[config.mk]
export PLATFORM = asap7
export DESIGN_NAME = i2s_tx_serializer_flat
export DESIGN_NICKNAME = d
export VERILOG_FILES = /design/src/rtl/i2s_tx_serializer_pkg.sv /design/src/rtl/i2s_tx_serializer_if.sv /design/src/rtl/i2s_tx_serializer_shifter.sv /design/src/rtl/i2s_tx_serializer.sv /design/src/flat_wrapper.sv
export SDC_FILE = /design/constraint.sdc
export NUM_CORES = 1
export LEC_CHECK = 0
export ABC_CLOCK_PERIOD_IN_PS = 530
export BUFFER_PORTS_ARGS = -buffer_cell BUFx2_ASAP7_75t_R
export CELL_PAD_IN_SITES_DETAIL_PLACEMENT = 1
export CELL_PAD_IN_SITES_GLOBAL_PLACEMENT = 1
export CORE_MARGIN = 1
export CORE_UTILIZATION = 52
export CORNER = BC
export CTS_CLUSTER_SIZE = 20
export DETAILED_ROUTE_END_ITERATION = 7
export HOLD_SLACK_MARGIN = 10.0
export PLACE_DENSITY = 0.89
export SYNTH_ARGS = -nofsm -noshare
export SYNTH_HDL_FRONTEND = slang
export SYNTH_SLANG_ARGS = --single-unit
[constraint.sdc]
# times in ps, capacitances in fF
create_clock -name clk -period 530 [get_ports clk]
set_input_delay 0 -clock clk [delete_from_list [all_inputs] [get_ports clk]]
set_output_delay 0 -clock clk [all_outputs]
set_load 5 [all_outputs]
[src/rtl/i2s_tx_serializer_pkg.sv]
// Shared types and constants for the I2S transmit serializer.
package i2s_tx_serializer_pkg;

    typedef enum logic [1:0] {WORD_16 = 2'd0, WORD_24 = 2'd1, WORD_32 = 2'd2} word_size_t;
    typedef enum logic       {FRAME_16 = 1'b0, FRAME_32 = 1'b1} frame_size_t;
    typedef enum logic [1:0] {STD_I2S = 2'd0, STD_MSB = 2'd1, STD_LSB = 2'd2} standard_t;
    typedef enum logic       {TX_IDLE = 1'b0, TX_RUN = 1'b1} tx_state_t;

    localparam int HF16 = 16;
    localparam int HF32 = 32;
    localparam int WL16 = 16;
    localparam int WL24 = 24;
    localparam int WL32 = 32;

    // Formatting fields captured at each frame start.
    typedef struct packed {
        word_size_t  word_size;
        frame_size_t frame_size;
        standard_t   standard;
        logic        mute;
        logic        stereo;
    } tx_cfg_t;

    function automatic logic [6:0] word_len(word_size_t w);
        case (w)
            WORD_16: return 7'(WL16);
            WORD_24: return 7'(WL24);
            default: return 7'(WL32);
        endcase
    endfunction

    function automatic logic [6:0] half_len(frame_size_t f);
        return (f == FRAME_32) ? 7'(HF32) : 7'(HF16);
    endfunction

endpackage

[src/rtl/i2s_tx_serializer_if.sv]
// Sample-pair handshake between the sample source and the serializer.
interface i2s_tx_serializer_if #(parameter int DATA_W = 32);
    logic              tx_valid;
    logic              tx_ready;
    logic [DATA_W-1:0] tx_left;
    logic [DATA_W-1:0] tx_right;

    modport master (output tx_valid, tx_left, tx_right, input tx_ready);
    modport slave  (input tx_valid, tx_left, tx_right, output tx_ready);
endinterface

[src/rtl/i2s_tx_serializer_shifter.sv]
// Holds one half-word and maps a slot position inside the half to its data bit.
module i2s_tx_shifter
    import i2s_tx_serializer_pkg::*;
(
    input  logic        clk,
    input  logic        rst,
    input  logic        en,
    input  logic        load,
    input  logic [31:0] load_word,
    input  word_size_t  word_size,
    input  frame_size_t frame_size,
    input  standard_t   standard,
    input  logic [4:0]  pos,
    output logic        bit_o
);
    logic [31:0] word_q, word_d, cur_word;
    logic [6:0]  w_len, hf_len, w_eff, start, rel;
    logic [4:0]  idx;

    // Capture a new half-word on the tick that begins a half.
    always_comb begin
        word_d = word_q;
        if (en && load) word_d = load_word;
    end

    // Half-word storage.
    always_ff @(posedge clk) begin
        if (rst) word_q <= '0;
        else     word_q <= word_d;
    end

    // Slot-to-bit mapping; on a load tick the incoming word is used directly
    // because the output flop downstream captures this slot's bit now.
    always_comb begin
        cur_word = load ? load_word : word_q;
        w_len    = word_len(word_size);
        hf_len   = half_len(frame_size);
        w_eff    = (w_len < hf_len) ? w_len : hf_len;
        start    = (standard == STD_LSB) ? (hf_len - w_eff) : 7'd0;
        rel      = {2'b00, pos} - start;
        idx      = 5'(w_len - 7'd1 - rel);
        bit_o    = 1'b0;
        if (({2'b00, pos} >= start) && (rel < w_eff)) bit_o = cur_word[idx];
    end
endmodule

[src/rtl/i2s_tx_serializer.sv]
// I2S master-transmit serializer: holding register, frame FSM, WS/SD generation.
// Optional build macro TX_UNDERRUN_REPEAT_EN: on underrun, re-send the last pair.
module i2s_tx_serializer
    import i2s_tx_serializer_pkg::*;
#(
    parameter int DATA_W = 32
) (
    input  logic        clk,
    input  logic        rst,
    input  logic        sck_fall_tick,
    input  word_size_t  cfg_word_size,
    input  frame_size_t cfg_frame_size,
    input  standard_t   cfg_standard,
    input  logic        cfg_mute,
    input  logic        cfg_stereo,
    input  logic        cfg_stop,
    i2s_tx_serializer_if.slave tx,
    output logic        ws,
    output logic        sd,
    output logic        busy,
    output logic        underrun
);
    tx_state_t         state_q, state_d;
    logic [5:0]        slot_q, slot_d, nslot, last_slot, hf_slot;
    tx_cfg_t           cfg_q, cfg_d, cfg_in, cfg_eff;
    logic              full_q, full_d;
    logic [DATA_W-1:0] hold_l_q, hold_l_d, hold_r_q, hold_r_d;
    logic [31:0]       rpend_q, rpend_d, left_src, right_src, sh_word;
    logic              ws_q, ws_d, sd_q, sd_d, dly_q, dly_d, underrun_q, underrun_d;
    logic              frame_start, stop_now, hf32_eff, sh_load, sh_bit;
    logic [4:0]        sh_pos;
`ifdef TX_UNDERRUN_REPEAT_EN
    logic [31:0]       last_l_q, last_l_d, last_r_q, last_r_d;
    logic              last_vld_q, last_vld_d;
`endif

    assign cfg_in = '{word_size: cfg_word_size, frame_size: cfg_frame_size,
                      standard: cfg_standard, mute: cfg_mute, stereo: cfg_stereo};

    // Frame sequencing, config latch and serial output next-state.
    always_comb begin
        state_d = state_q;  slot_d = slot_q;  cfg_d = cfg_q;  rpend_d = rpend_q;
        ws_d = ws_q;  sd_d = sd_q;  dly_d = dly_q;  underrun_d = 1'b0;
        frame_start = 1'b0;  stop_now = 1'b0;
        last_slot = (cfg_q.frame_size == FRAME_32) ? 6'd63 : 6'd31;
        if (sck_fall_tick) begin
            if (state_q == TX_IDLE) frame_start = !cfg_stop;
            else if (slot_q == last_slot) begin
                frame_start = !cfg_stop;
                stop_now    = cfg_stop;
            end
        end
        cfg_eff  = frame_start ? cfg_in : cfg_q;
        nslot    = frame_start ? 6'd0 : slot_q + 6'd1;
        hf32_eff = (cfg_eff.frame_size == FRAME_32);
        hf_slot  = hf32_eff ? 6'd32 : 6'd16;
        sh_pos   = hf32_eff ? nslot[4:0] : {1'b0, nslot[3:0]};

        // Empty holding register means zeros (or the previous pair when repeating).
        left_src = '0;  right_src = '0;
        if (full_q) begin
            left_src  = hold_l_q[31:0];
            right_src = hold_r_q[31:0];
        end
`ifdef TX_UNDERRUN_REPEAT_EN
        else if (last_vld_q) begin
            left_src  = last_l_q;
            right_src = last_r_q;
        end
`endif
        sh_load = frame_start ||
                  (sck_fall_tick && state_q == TX_RUN && !stop_now && nslot == hf_slot);
        sh_word = frame_start ? left_src : rpend_q;

        if (frame_start) begin
            state_d    = TX_RUN;
            cfg_d      = cfg_in;
            rpend_d    = cfg_eff.stereo ? right_src : left_src;
            underrun_d = !full_q;
        end
        if (frame_start || (sck_fall_tick && state_q == TX_RUN && !stop_now)) begin
            slot_d = nslot;
            ws_d   = hf32_eff ? nslot[5] : nslot[4];
            dly_d  = sh_bit;
            sd_d   = cfg_eff.mute ? 1'b0 : ((cfg_eff.standard == STD_I2S) ? dly_q : sh_bit);
        end else if (stop_now) begin
            state_d = TX_IDLE;  slot_d = '0;  ws_d = 1'b0;  sd_d = 1'b0;  dly_d = 1'b0;
        end
    end

    // Holding register: a new pair lands even when the frame start empties it.
    always_comb begin
        full_d = full_q;  hold_l_d = hold_l_q;  hold_r_d = hold_r_q;
        if (frame_start) full_d = 1'b0;
        if (tx.tx_valid && !full_q) begin
            full_d   = 1'b1;
            hold_l_d = tx.tx_left;
            hold_r_d = tx.tx_right;
        end
    end

`ifdef TX_UNDERRUN_REPEAT_EN
    // Remember the most recent real pair for underrun repetition.
    always_comb begin
        last_l_d = last_l_q;  last_r_d = last_r_q;  last_vld_d = last_vld_q;
        if (frame_start && full_q) begin
            last_l_d   = hold_l_q[31:0];
            last_r_d   = hold_r_q[31:0];
            last_vld_d = 1'b1;
        end
    end

    // Repeat-pair storage.
    always_ff @(posedge clk) begin
        if (rst) begin
            last_l_q <= '0;  last_r_q <= '0;  last_vld_q <= 1'b0;
        end else begin
            last_l_q <= last_l_d;  last_r_q <= last_r_d;  last_vld_q <= last_vld_d;
        end
    end
`endif

    // All serializer state.
    always_ff @(posedge clk) begin
        if (rst) begin
            state_q <= TX_IDLE;  slot_q <= '0;  cfg_q <= '0;  rpend_q <= '0;
            full_q <= 1'b0;  hold_l_q <= '0;  hold_r_q <= '0;
            ws_q <= 1'b0;  sd_q <= 1'b0;  dly_q <= 1'b0;  underrun_q <= 1'b0;
        end else begin
            state_q <= state_d;  slot_q <= slot_d;  cfg_q <= cfg_d;  rpend_q <= rpend_d;
            full_q <= full_d;  hold_l_q <= hold_l_d;  hold_r_q <= hold_r_d;
            ws_q <= ws_d;  sd_q <= sd_d;  dly_q <= dly_d;  underrun_q <= underrun_d;
        end
    end

    i2s_tx_shifter u_shifter (
        .clk        (clk),
        .rst        (rst),
        .en         (sck_fall_tick),
        .load       (sh_load),
        .load_word  (sh_word),
        .word_size  (cfg_eff.word_size),
        .frame_size (cfg_eff.frame_size),
        .standard   (cfg_eff.standard),
        .pos        (sh_pos),
        .bit_o      (sh_bit)
    );

    assign tx.tx_ready = !full_q;
    assign ws          = ws_q;
    assign sd          = sd_q;
    assign busy        = (state_q == TX_RUN);
    assign underrun    = underrun_q;
endmodule

[src/flat_wrapper.sv]
// flat-port wrapper written by rule: the top's interface ports become plain ports
module i2s_tx_serializer_flat import i2s_tx_serializer_pkg::*;
#(
    parameter int DATA_W = 32
)
  (clk, rst, sck_fall_tick, cfg_word_size, cfg_frame_size, cfg_standard, cfg_mute, cfg_stereo, cfg_stop, ws, sd, busy, underrun, tx_tx_valid, tx_tx_left, tx_tx_right, tx_tx_ready);
  i2s_tx_serializer_if #(.DATA_W(DATA_W)) tx_i ();
  input  logic clk;
  input  logic rst;
  input  logic sck_fall_tick;
  input  word_size_t cfg_word_size;
  input  frame_size_t cfg_frame_size;
  input  standard_t cfg_standard;
  input  logic cfg_mute;
  input  logic cfg_stereo;
  input  logic cfg_stop;
  output logic ws;
  output logic sd;
  output logic busy;
  output logic underrun;
  input wire logic [$bits(tx_i.tx_valid)-1:0] tx_tx_valid;
  input wire logic [$bits(tx_i.tx_left)-1:0] tx_tx_left;
  input wire logic [$bits(tx_i.tx_right)-1:0] tx_tx_right;
  output wire logic [$bits(tx_i.tx_ready)-1:0] tx_tx_ready;
  assign tx_i.tx_valid = tx_tx_valid;
  assign tx_i.tx_left = tx_tx_left;
  assign tx_i.tx_right = tx_tx_right;
  assign tx_tx_ready = tx_i.tx_ready;
  i2s_tx_serializer #(.DATA_W(DATA_W)) u_core (.clk(clk), .rst(rst), .sck_fall_tick(sck_fall_tick), .cfg_word_size(cfg_word_size), .cfg_frame_size(cfg_frame_size), .cfg_standard(cfg_standard), .cfg_mute(cfg_mute), .cfg_stereo(cfg_stereo), .cfg_stop(cfg_stop), .tx(tx_i), .ws(ws), .sd(sd), .busy(busy), .underrun(underrun));
endmodule
### After elaboration in Yosys (flattened, before gate mapping)

Index checks and enable logic that the tools add are counted.

| operators by class | value |
|---|---|
| add/sub/neg operators | 5 |
| $lt $le $gt $ge | 4 |
| eq/ne operators | 4 |
| muxes and demuxes | 37 |
| bitwise logic cells | 1 |
| reduce and logical (&&, ||, !) cells | 16 |

Operators with widths:

| cell | number |
|---|---|
| $mux 32 | 5 |
| $mux 6 | 7 |
| $mux 1 | 20 |
| $mux 7 | 2 |
| $eq 6x6->1 | 2 |
| $pmux 6 s2 | 1 |
| $ge 5x7->1 | 1 |
| $lt 7x7->1 | 1 |
| $sub 5x7->7 | 1 |
| $sub 6x7->7 | 1 |
| $add 6x1->6 const B | 1 |
| $logic_and 1x1->1 | 6 |
| $lt 5x6->1 const B | 1 |
| $lt 6x6->1 | 1 |
| $bmux 1 s5 | 1 |
| $mux 5 | 1 |
| $sub 5x1->5 const B | 1 |
| $sub 5x5->5 | 1 |
| $logic_not 2->1 | 2 |
| $reduce_bool 2->1 | 2 |
| $logic_not 1->1 | 3 |
| $eq 2x1->1 const B | 1 |
| $eq 2x2->1 const B | 1 |
| $logic_or 1x1->1 | 2 |
| other kinds (2) | 2 |

| word-level totals | value |
|---|---|
| register bits | 147 |
| input bits | 76 |

### Logic depth before layout (Yosys ltp)

Gate-level depths: netlist (run 1).

| depth | value |
|---|---|
| word-level depth | 20 |
| depth in mapped cells | 14 |

### Cells and area by module

From an unflattened synthesis (run 1), not the netlist that was laid out.

| unflattened totals | value |
|---|---|
| cells, all modules | 842 |
| area total of the unflattened synthesis | 109.219 sq um |

Modules (own cells, without submodules):

| module | instances | cells each | area each (sq um) | seq. area each (sq um) |
|---|---|---|---|---|
| i2s_tx_serializer | 1 | 595 | 78.892 | 33.242 |
| i2s_tx_shifter | 1 | 247 | 30.326 | 9.331 |

### Worst setup path after synthesis (run 1)

OpenSTA, ideal clock, no wires.

| timing | value |
|---|---|
| path type | register -> register |
| start | register u_core.slot_q[3] |
| end | register u_core.sd_q, in the netlist u_core.sd |
| setup time | 10.1 ps |
| data arrival time | 338.2 ps |
| setup slack | 181.7 ps |
| stages on the path, launching flop included | 14 |
| buffers on the path | 2 |
| period minus slack after synthesis | 348.3 ps |
| cell sequence | DFFHQNx1 > OR5x1 > OR5x1 > AO33x2 > BUFx6f > OAI21x1 > BUFx6f > AND3x1 > AOI211x1 > AO32x1 > OA21x2 > AO22x2 > OR3x1 > OA211x2 |

| between the ends | value |
|---|---|
| longest elaborated chain between the ends | 19 |

Ends and longest elaborated chain:

| item | RTL line | RTL |
|---|---|---|
| start: declaration | i2s_tx_serializer.sv:24 | `logic [5:0] slot_q, slot_d, nslot, last_slot, hf_slot;` |
| start signal: assignment | i2s_tx_serializer.sv:130 | `state_q <= state_d; slot_q <= slot_d; cfg_q <= cfg_d; rpend_q <= rpend_d;` |
| $eq 6x6->1 | i2s_tx_serializer.sv:48 | `else if (slot_q == last_slot) begin` |
| $mux 1 | i2s_tx_serializer.sv:48 |  |
| $mux 1 | i2s_tx_serializer.sv:47 | `if (state_q == TX_IDLE) frame_start = !cfg_stop;` |
| $mux 1 | i2s_tx_serializer.sv:46 | `if (sck_fall_tick) begin` |
| $mux 7 | i2s_tx_serializer.sv:53 | `cfg_eff = frame_start ? cfg_in : cfg_q;` |
| $eq 2x1->1 or $logic_not 2->1 (tied branches) | i2s_tx_serializer_pkg.sv:25 | `case (w)` |
| $pmux 6 s2 | i2s_tx_serializer_pkg.sv:25 |  |
| $lt 6x6->1 | i2s_tx_serializer_shifter.sv:38 | `w_eff = (w_len < hf_len) ? w_len : hf_len;` |
| (+2 left out) | n/a |  |
| $mux 7 | i2s_tx_serializer_shifter.sv:39 | `start = (standard == STD_LSB) ? (hf_len - w_eff) : 7'd0;` |
| $sub 5x7->7 | i2s_tx_serializer_shifter.sv:40 | `rel = {2'b00, pos} - start;` |
| $sub 5x5->5 | i2s_tx_serializer_shifter.sv:41 | `idx = 5'(w_len - 7'd1 - rel);` |
| $bmux 1 s5 | i2s_tx_serializer_shifter.sv:43 | `if (({2'b00, pos} >= start) && (rel < w_eff)) bit_o = cur_word[idx];` |
| $mux 1 (not written as such) | i2s_tx_serializer_shifter.sv:43 |  |
| $mux 1 | i2s_tx_serializer_shifter.sv:43 |  |
| $mux 1 (2 in a row) | i2s_tx_serializer.sv:85 | `sd_d = cfg_eff.mute ? 1'b0 : ((cfg_eff.standard == STD_I2S) ? dly_q : sh_bit);` |
| $mux 1 | i2s_tx_serializer.sv:81 | `if (frame_start \|\| (sck_fall_tick && state_q == TX_RUN && !stop_now)) begin` |
| end signal: assignment | i2s_tx_serializer.sv:128 | `ws_q <= 1'b0; sd_q <= 1'b0; dly_q <= 1'b0; underrun_q <= 1'b0;` |
| end signal: assignment | i2s_tx_serializer.sv:132 | `ws_q <= ws_d; sd_q <= sd_d; dly_q <= dly_d; underrun_q <= underrun_d;` |
| end: declaration | i2s_tx_serializer.sv:29 | `logic ws_q, ws_d, sd_q, sd_d, dly_q, dly_d, underrun_q, underrun_d;` |

Parallel ways exist; a longest one is shown, timed or not. The select of a mux whose other input is x is not followed.
A chain may end at the register's enable or synchronous reset.

### Final worst setup path (run 1)

| timing | value |
|---|---|
| start | register u_core.slot_q[0] |
| end | register u_core.sd_q, in the netlist u_core.sd |

The elaborated chain is that of the path after synthesis.

==> summary.md, run 1 <==
| Metric | Value |
|---|---|
| Routability Congestion | `between 0.6 and 0.7` |
| DRT Wirelength | `about 4300 um` |
| Clk sink count | `147` |
| Worst Hold Class | `in -> reg` |
| Netlist cell types | `40` |
| Compound-Gate Fraction of Synth Area | `between 30% and 40%` |
| Worst Max-Slew Pin Slew | `between 200 and 300 ps` |
| Hold Crit Start | `sck_fall_tick` |
| M4 Track Usage GR | `around 4.7%` |
| Clk_skew | `about 9 ps` |
| Status | `completed` |
| Max stage delay on crit path | `~66 ps` |
| Placement Rows | `53` |
| Gate Count Post-Synth | `799` |
| Worst-skew pair later-pin latency | `~69 ps` |
| Peak Freq | `2270 MHz` |
| Port Buffers | `80` |
| Count leader, synth | `DFFHQNx1` |
| Finish-stage setup viols | `0` |
| Avg Vias per Cell | `8.34` |
| Main synth FF type | `DFFHQNx1` |
| #FFs+latches synth | `~150` |
| Root buffer cell | `BUFx4` |
| Longest Clk Path Bufs | `2` |
| H-tree levels | `4` |
| WHS Endpoint | `u_core.busy` |
| DRC violations left | `0` |
| Area share of fa/ha/maj cells after synthesis | `0%` |
| Final ANT Viol Nets | `0` |
| Hold_ws | `around 9.3 ps` |
| Synth top area share | `between 30% and 40%` |
| Yosys warnings | `1` |
| Final non-filler cell area | `approximately 140 um^2` |
| Core area | `206 um^2` |
| Grt ovf | `0` |
| M3 track demand over resource | `roughly a third` |
| Post-route minimum period | `between 400 and 500 ps` |
| Final HPWL DP | `1650 um` |
| Post-CTS Setup Inserts | `0` |
| Fill count | `1634` |
| Critical path class | `reg -> reg` |
| I/O pin count | `81` |
| R2r startpoint | `u_core.slot_q[0]` |
| R2R Setup Slk | `approximately 89 ps` |
| Seq/Total Area, Yosys | `roughly two fifths` |
| Syn_nets | `875` |
| Unrepaired setup endpoints after global routing | `false` |
| Total GRT Usage | `around 15%` |
| Vias in the first global route | `around 8900` |
| DIE AREA | `approximately 270 um^2` |
| Starting Density | `about 53%` |
| Syn Std Cell Area | `~110 um^2` |
| Largest family of logic cells by synthesized area | `compound AO/OA/AOI/OAI gates` |
| First-pass GRT wire length | `approximately 5100 um` |
| Die width | `16.4 um` |
| Relative slew slack | `18.6%` |
| Setup crit start kind | `register` |
| Crit share post-route | `83.2%` |
| Critical Path RT | `about 590 ps` |
| Most used routing layer | `M3` |
| TritonCTS Buffers | `17` |
| Total Nets Final | `1266` |
| R2R Path End | `u_core.sd` |
| CTS tree | `built` |
| Mapped Avg Cell Area | `approximately 0.14 um^2` |
| Area Growth Syn to Fin | `33.5%` |
| Diodes inserted | `0` |
| Critical Path Fanout Max | `33` |
| Ratio of cells with drive above 1 in the final layout | `approximately three fifths` |
| Pleak | `roughly 89 nW` |
| Crit end category | `register` |
| Largest net degree at the start of global routing | `93` |
| Top cells by area, synth | `DFFHQNx1 (40%), OA211x2 (9.9%), AO21x1 (7.0%)` |
| Xor/xnor share of the synthesized area | `0.740%` |
| DR iter-0 viols | `around 320` |
| FF-to-FF path depth | `11` |
| Via count | `between 10000 and 15000` |
| Routed length per instance | `around 3.3 um` |
| Global-route M2 utilization | `about 32%` |
| Worst path slowest cell | `DFFHQNx1` |
| Die height | `around 16 um` |
| Final Max Slew Viols | `0` |
| Crit path arrival time | `about 500 ps` |
| Drt pass-1 iters | `4` |
| Final hold violation count | `0` |
| Max-Cap Viols | `0` |
| Post-Place Cell Area | `~110 um^2` |
| Simple-gate share of the synthesized area | `between 20% and 30%` |
| Synth cell count leaders | `DFFHQNx1 (147), OA211x2 (92), AO21x1 (87), NAND2x1 (78), AND2x2 (68)` |
| Worst vdd ir | `3.52 mV` |
| Hold path depth | `7` |
| Reg clk slew, reported paths | `14 ps` |
| Post-synth top area cell | `DFFHQNx1` |
| Power per Cell Area | `8340 nW/um^2` |
| CP Cell Sequence | `OR5x1 -> OR5x1 -> AO33x2 -> OA21x2 -> OA21x2 -> AO221x1 -> NAND3x1 -> OA211x2 -> AO22x2 -> OR3x1 -> OA211x2` |
| Setup TNS | `0 ps` |
| Ys async rst share | `0%` |
final cells by class:
| cell class | count | area [um^2] | area share, % |
|---|---|---|---|
| multi-input combinational | 561 | 59.0 | 40.8 |
| sequential | 147 | 42.9 | 29.6 |
| timing repair buffer | 440 | 32.3 | 22.3 |
| clock buffer | 21 | 4.59 | 3.18 |
| tap | 106 | 3.09 | 2.14 |
| clock inverter | 11 | 1.82 | 1.26 |
| inverter | 23 | 1.02 | 0.706 |
routing by layer:
metal / wire (um) / part of all wire (%) / up-vias
M2: 1350 / 32 / 5799
M6: 0 / 0 / 0
M3: 2080 / 49 / 1287
M7: 0 / 0 / -
M1: - / - / 3653
M4: 651 / 15 / 177
M5: 201 / 4.7 / 0
critical path, delay by kind of cell (launching register included):
family	cells	cell delay [ps]
AND/OR/NAND/NOR	4	121
flip-flops	1	66
AO/OA/AOI/OAI	7	231
layout by cell type (no fill, tap or decap), drive strengths merged, types with 11 or more instances in the layout:
master	instances
INV	31
DFFHQN	147
OR3	22
OA21	41
AND3	15
BUF	461
OA211	92
NAND2	78
OR2	11
NOR2	35
OAI22	22
AND2	68
AO21	87
AOI21	13
AOI211	25
timing repair:
item                       4_1_cts  5_1_grt
hold buffers                   192      160
hold endpoints to repair       111       98
resized for setup                0        0
setup endpoints to repair        0        0
worst max-delay path by stage:
| stage | from | end | slack (ps) | cells after the start |
|---|---|---|---|---|
| after floorplan | u_core.slot_q[3] | u_core.sd | 182 | 13 |
| after global placement | u_core.slot_q[0] | u_core.sd | 111 | 11 |
| after detailed placement | u_core.slot_q[0] | u_core.sd | 105 | 11 |
| after CTS | u_core.slot_q[0] | u_core.sd | 108 | 11 |
| after global routing | u_core.slot_q[0] | u_core.sd | 87 | 11 |
| final | u_core.slot_q[0] | u_core.sd | 89 | 11 |
stage by stage:
| stage | power, mW | utilization [%] | std cells | worst slack [ps] |
|---|---|---|---|---|
| 2_1_floorplan | 0.627 | - | 799 | 182 |
| 3_3_place_gp | 0.649 | 54.8 | 925 | 111 |
| 3_5_place_dp | 0.653 | 54.8 | 925 | 105 |
| 4_1_cts | 1.14 | 64.7 | 1149 | 108 |
| 5_1_grt | 1.22 | 70.4 | 1309 | 86.6 |
| 6_report | 1.21 | 70.4 | 1309 | 89.1 |
cell families (layout without fill, tap and decap cells):
group,after synthesis,in the layout
xor+xnor,5,5
flops,147,147
buf+inv,91,495
simple gates,242,242
compound gates,314,314
where the power goes:
group	total (mW)	switching [mW]	internal, mW
Sequential	0.477	0.0265	0.450
Clock	0.480	0.215	0.265
Combinational	0.249	0.117	0.133
Total	1.21	0.358	0.848
sequential cells by signal, summed over array words and instances, names as in the netlist:
signal and count:
u_core.slot_q 6, u_core.underrun 1, u_core.dly_q 1, u_core.cfg_q 7, u_core.u_shifter.word_q 32, u_core.sd 1
u_core.rpend_q 32, u_core.hold_r_q 32, u_core.ws 1, u_core.full_q 1, u_core.busy 1, u_core.hold_l_q 32
(Power assumes the default switching activity.)
==> run 2, diff against run 1 <==
Settings changed: ABC_CLOCK_PERIOD_IN_PS 530 to 411, CORE_UTILIZATION 52 to 48, PLACE_DENSITY 0.89 to 0.83.
Clock period 530 ps to 411 ps, I/O delays scaled along.
==> summary.md, run 2 (synthesis results as in run 1) <==
| Metric | Value |
|---|---|
| Starting Density | `48.8%` |
| TritonCTS Buffers | `17` |
| R2r startpoint | `u_core.slot_q[4]` |
| Setup crit start kind | `register` |
| Largest net degree at the start of global routing | `between 90 and 100` |
| Worst vdd ir | `between 4 and 5 mV` |
| Final non-filler cell area | `around 150 um^2` |
| H-tree levels | `4` |
| Critical Path RT | `approximately 470 ps` |
| WHS Endpoint | `u_core.busy` |
| Final core utilization | `roughly two thirds` |
| Setup WS post-layout | `around 2.6 ps` |
| Hold path depth | `7` |
| Core area | `about 220 um^2` |
| First-pass GRT wire length | `4800 um` |
| Die height | `roughly 17 um` |
| Worst Hold Class | `in -> reg` |
| DRT Wirelength | `around 4100 um` |
| Longest Clk Path Bufs | `2` |
| Final Max Slew Viols | `0` |
| Area Growth Syn to Fin | `34.6%` |
| CTS tree | `built` |
| Post-Place Cell Area | `about 110 um^2` |
| FF-to-FF path depth | `11` |
| Diodes inserted | `0` |
| Most frequent cells in the layout | `BUFx2 (438), DFFHQNx1 (147), OA211x2 (92)` |
| Crit path arrival time | `between 400 and 500 ps` |
| Status | `completed` |
| DR iter-0 viols | `approximately 350` |
| Reg clk slew, reported paths | `about 13 ps` |
| Peak Freq | `2450 MHz` |
| Grt ovf | `0` |
| DRC violations left | `0` |
| Max-Cap Viols | `0` |
| Final HPWL DP | `between 1500 and 2000 um` |
| Relative slew slack | `approximately 33%` |
| Via count | `roughly 11000` |
| Post-route minimum period | `~400 ps` |
| Total GRT Usage | `a little over an eighth` |
| Die width | `17.0 um` |
| Power per Cell Area | `between 10000 and 15000 nW/um^2` |
| Fill count | `between 1500 and 2000` |
| Final ANT Viol Nets | `0` |
| Commonest non-fill, non-tap cell in the layout | `BUFx2` |
| Worst-skew pair later-pin latency | `about 65 ps` |
| Vias in the first global route | `between 8000 and 9000` |
| R2R Setup Slk | `about 2.6 ps` |
| Pleak | `approximately 90 nW` |
| R2R Path End | `u_core.sd` |
| Clk sink count | `roughly 150` |
| Crit end category | `register` |
| Placement Rows | `between 50 and 60` |
| Root buffer cell | `BUFx4` |
| Clk_skew | `5.53 ps` |
| Port Buffers | `80` |
| Finish-stage setup viols | `0` |
| Routed length per instance | `just over 3 um` |
| Crit share post-route | `just under 100%` |
| Drt pass-1 iters | `4` |
| Pre-CTS setup slack | `between 15 and 20 ps` |
| Critical Path Fanout Max | `14` |
| Hold Crit Start | `sck_fall_tick` |
| Ratio of cells with drive above 1 in the final layout | `about three fifths` |
| Total Nets Final | `between 1000 and 1500` |
| Avg Vias per Cell | `between 8 and 9` |
| DIE AREA | `290 um^2` |
| I/O pin count | `81` |
| Total power draw | `1.52 mW` |
| Worst Max-Slew Pin Slew | `~220 ps` |
| Routability Congestion | `0.545` |
| Critical path class | `reg -> reg` |
| Final hold violation count | `0` |
run 2: what timing repair did:
item,in CTS,in global routing
setup buffers,0,0
hold endpoints to repair,117,112
resized for setup,0,0
hold buffers,195,163
run 2: through the flow:
stage               hold WS, ps  instances  setup TNS, ps
detailed placement         22.6        940              0
CTS                       -37.0       1166              0
floorplan                  9.99        799              0
global placement           22.4        940              0
global route               11.2       1329          -4.86
finish                     11.1       1329              0
run 2: area by class of cell:
cell class | instances | area [um^2] | share of cell area (%)
clock buffers | 20 | 4.36 | 2.99
clock inverters | 11 | 1.68 | 1.15
inverters | 23 | 1.02 | 0.700
multi-input cells | 561 | 59.0 | 40.5
flip-flops and latches | 147 | 42.9 | 29.4
well taps | 110 | 3.21 | 2.20
repair buffers | 457 | 33.7 | 23.1
run 2: how the worst max path moves through the flow:
stage | slack (ps) | end | start
global route | -5 | u_core.sd | u_core.slot_q[3]
floorplan | 63 | u_core.sd | u_core.slot_q[3]
global placement | 25 | u_core.sd | u_core.slot_q[4]
detailed placement | 17 | u_core.sd | u_core.slot_q[3]
CTS | 18 | u_core.sd | u_core.slot_q[3]
finish | 3 | u_core.sd | u_core.slot_q[4]
run 2: where the power goes:
part           total, mW  switching [mW]  internal, mW
sequential         0.612          0.0309         0.581
combinational      0.325           0.152         0.172
clock              0.580           0.261         0.319
run 2: layer usage:
layer | routed length (um) | global-route usage, % | vias up
M1 | - | - | 3686
M2 | 1320 | 27.7 | 5767
M3 | 2090 | 29.8 | 1119
M4 | 554 | 3.42 | 141
M5 | 146 | 2.81 | 5
M6 | 4 | 0 | 0
M7 | 0 | 0 | -
run 2: critical path, stage by stage, from the launching register on:
cell,delay [ps]
DFFHQNx1,47
OR5x1,48
OR5x1,35
AO33x2,46
OA21x2,38
NAND2x1,40
AOI211x1,34
AO32x1,32
OA21x2,18
AO22x2,18
OR3x1,22
OA211x2,23
==> run 3, diff against run 2 <==
Settings changed: GPL_ROUTABILITY_DRIVEN set to 1, PLACE_DENSITY 0.83 to 0.92.
==> summary.md, run 3 (synthesis results as in run 1) <==
| Metric | Value |
|---|---|
| Worst Max-Slew Pin Slew | `roughly 240 ps` |
| Unrepaired setup endpoints after global routing | `false` |
| Grt ovf | `0` |
| Fill count | `between 1500 and 2000` |
| Critical Path RT | `465 ps` |
| Finish-stage setup viols | `0` |
| H-tree levels | `4` |
| FF-to-FF path depth | `11` |
| Placement Rows | `55` |
| Critical Path Fanout Max | `14` |
| Hold Crit Start | `cfg_standard[1]` |
| Core area | `between 200 and 250 um^2` |
| CTS tree | `built` |
| DIE AREA | `approximately 290 um^2` |
| M3 wire len | `approximately 2200 um` |
| Starting Density | `just under 50%` |
| Worst path slowest cell | `OAI21x1` |
| Routed length per instance | `roughly 3.3 um` |
| R2r startpoint | `u_core.slot_q[3]` |
| Peak Freq | `2520 MHz` |
| Final Non-Filler Cells | `between 1000 and 1500` |
| Via count | `approximately 11000` |
| Avg Vias per Cell | `8.34` |
| Ratio of cells with drive above 1 in the final layout | `between 50% and 60%` |
| Max stage delay on crit path | `roughly 52 ps` |
| Max-Cap Viols | `0` |
| Commonest non-fill, non-tap cell in the layout | `BUFx2` |
| Final ANT Viol Nets | `0` |
| First-pass GRT wire length | `5320 um` |
| Final Max Slew Viols | `0` |
| Longest Clk Path Bufs | `2` |
| Worst vdd ir | `4.96 mV` |
| Die width | `roughly 17 um` |
| Clk_skew | `about 5.9 ps` |
| Final core utilization | `approximately two thirds` |
| Max layer used | `M7` |
| Port Buffers | `80` |
| WHS Endpoint | `u_core.cfg_q[3]` |
| Diodes inserted | `0` |
| Crit share post-route | `between 90% and 100%` |
| Drt pass-1 iters | `5` |
| Crit path arrival time | `~450 ps` |
| Power per Cell Area | `between 10000 and 15000 nW/um^2` |
| Hold path depth | `8` |
| Reg clk slew, reported paths | `roughly 14 ps` |
| CP Cell Sequence | `OR5x1 -> OR5x1 -> AO33x2 -> OAI21x1 -> NAND2x2 -> AO21x1 -> AO22x1 -> OA211x2 -> AOI211x1 -> OR3x1 -> OA211x2` |
| Critical path buffers and inverters | `0` |
| Pre-CTS setup slack | `about 17 ps` |
| Clk sink count | `between 100 and 150` |
| Status | `completed` |
| WL M2 | `about 1400 um` |
| TritonCTS Buffers | `17` |
| Crit end category | `register` |
| Worst Hold Class | `in -> reg` |
| Length of routed M4 wiring | `626 um` |
| Seq. cell area | `~43 um^2` |
| Final non-filler cell area | `147 um^2` |
| Most frequent cells in the layout | `BUFx2 (438), DFFHQNx1 (147), OA211x2 (92)` |
| Pleak | `a little over 90 nW` |
| Critical path class | `reg -> reg` |
| Setup TNS | `0 ps` |
| Vias in the first global route | `roughly 8900` |
| Routability Congestion | `approximately 0.57` |
| Total Nets Final | `~1300` |
| Root buffer cell | `BUFx4` |
| Final hold violation count | `0` |
| CP top delay family | `compound AO/OA/AOI/OAI gates` |
| Largest net degree at the start of global routing | `93` |
| Total power draw | `~1.6 mW` |
| Total GRT Usage | `approximately 15%` |
| Die height | `around 17 um` |
| R2R Setup Slk | `roughly 14 ps` |
| Hold_ws | `between 10 and 15 ps` |
| R2R Path End | `u_core.sd` |
| Multi-input logic area | `roughly 60 um^2` |
| Relative slew slack | `23.8%` |
| Final HPWL DP | `roughly 1700 um` |
| Post-Place Cell Area | `between 100 and 150 um^2` |
| Post-CTS Setup Inserts | `0` |
| DRT Wirelength | `around 4400 um` |
| Worst-skew pair later-pin latency | `roughly 66 ps` |
| I/O pin count | `approximately 80` |
| Placed cells | `around 940` |
| Post-route minimum period | `397 ps` |
| DRC violations left | `0` |
| Setup crit start kind | `register` |
| Area Growth Syn to Fin | `35.5%` |
| DR iter-0 viols | `approximately 290` |
| Setup WS post-layout | `13.7 ps` |
[run 3: timing repair]
action | CTS | global route
hold endpoints to repair | 116 | 111
hold buffers | 195 | 163
gates resized for setup | 0 | 1
endpoints found under the setup margin | 0 | 1
[run 3: final cells by class]
type,instances,area share (%)
clock buffers,21,3.35
clock inverters,11,1.49
inverters,23,0.705
multi-input cells,561,40.2
flip-flops and latches,147,29.2
well taps,110,2.18
repair buffers,456,22.9
[run 3: tightest hold or removal path, cell delays in order]
cell     delay (ps)
BUFx2            10
BUFx2            12
BUFx2            12
INVx1             5
BUFx2            12
OR3x1            15
NAND2x1           8
AND2x2           14
[run 3: power breakdown]
group	switching, mW	internal (mW)	total, mW
registers	0.0319	0.580	0.612
logic	0.157	0.173	0.330
clock network	0.278	0.365	0.643
total	0.467	1.12	1.59
[run 3: layer usage]
metal,global-route usage [%],up-vias
M5,3.48,6
M6,0,2
M1,-,3685
M7,0,-
M4,3.94,191
M3,31.8,1336
M2,32.7,5864
[run 3: worst max path at each step]
stage	from	to	slack [ps]	cells after the start
6_report	u_core.slot_q[3]	u_core.sd	14	11
5_1_grt	u_core.slot_q[2]	u_core.sd	10	11
4_1_cts	u_core.slot_q[2]	u_core.sd	20	11
3_5_place_dp	u_core.slot_q[2]	u_core.sd	17	11
3_3_place_gp	u_core.slot_q[4]	u_core.sd	24	11
2_1_floorplan	u_core.slot_q[3]	u_core.sd	63	13
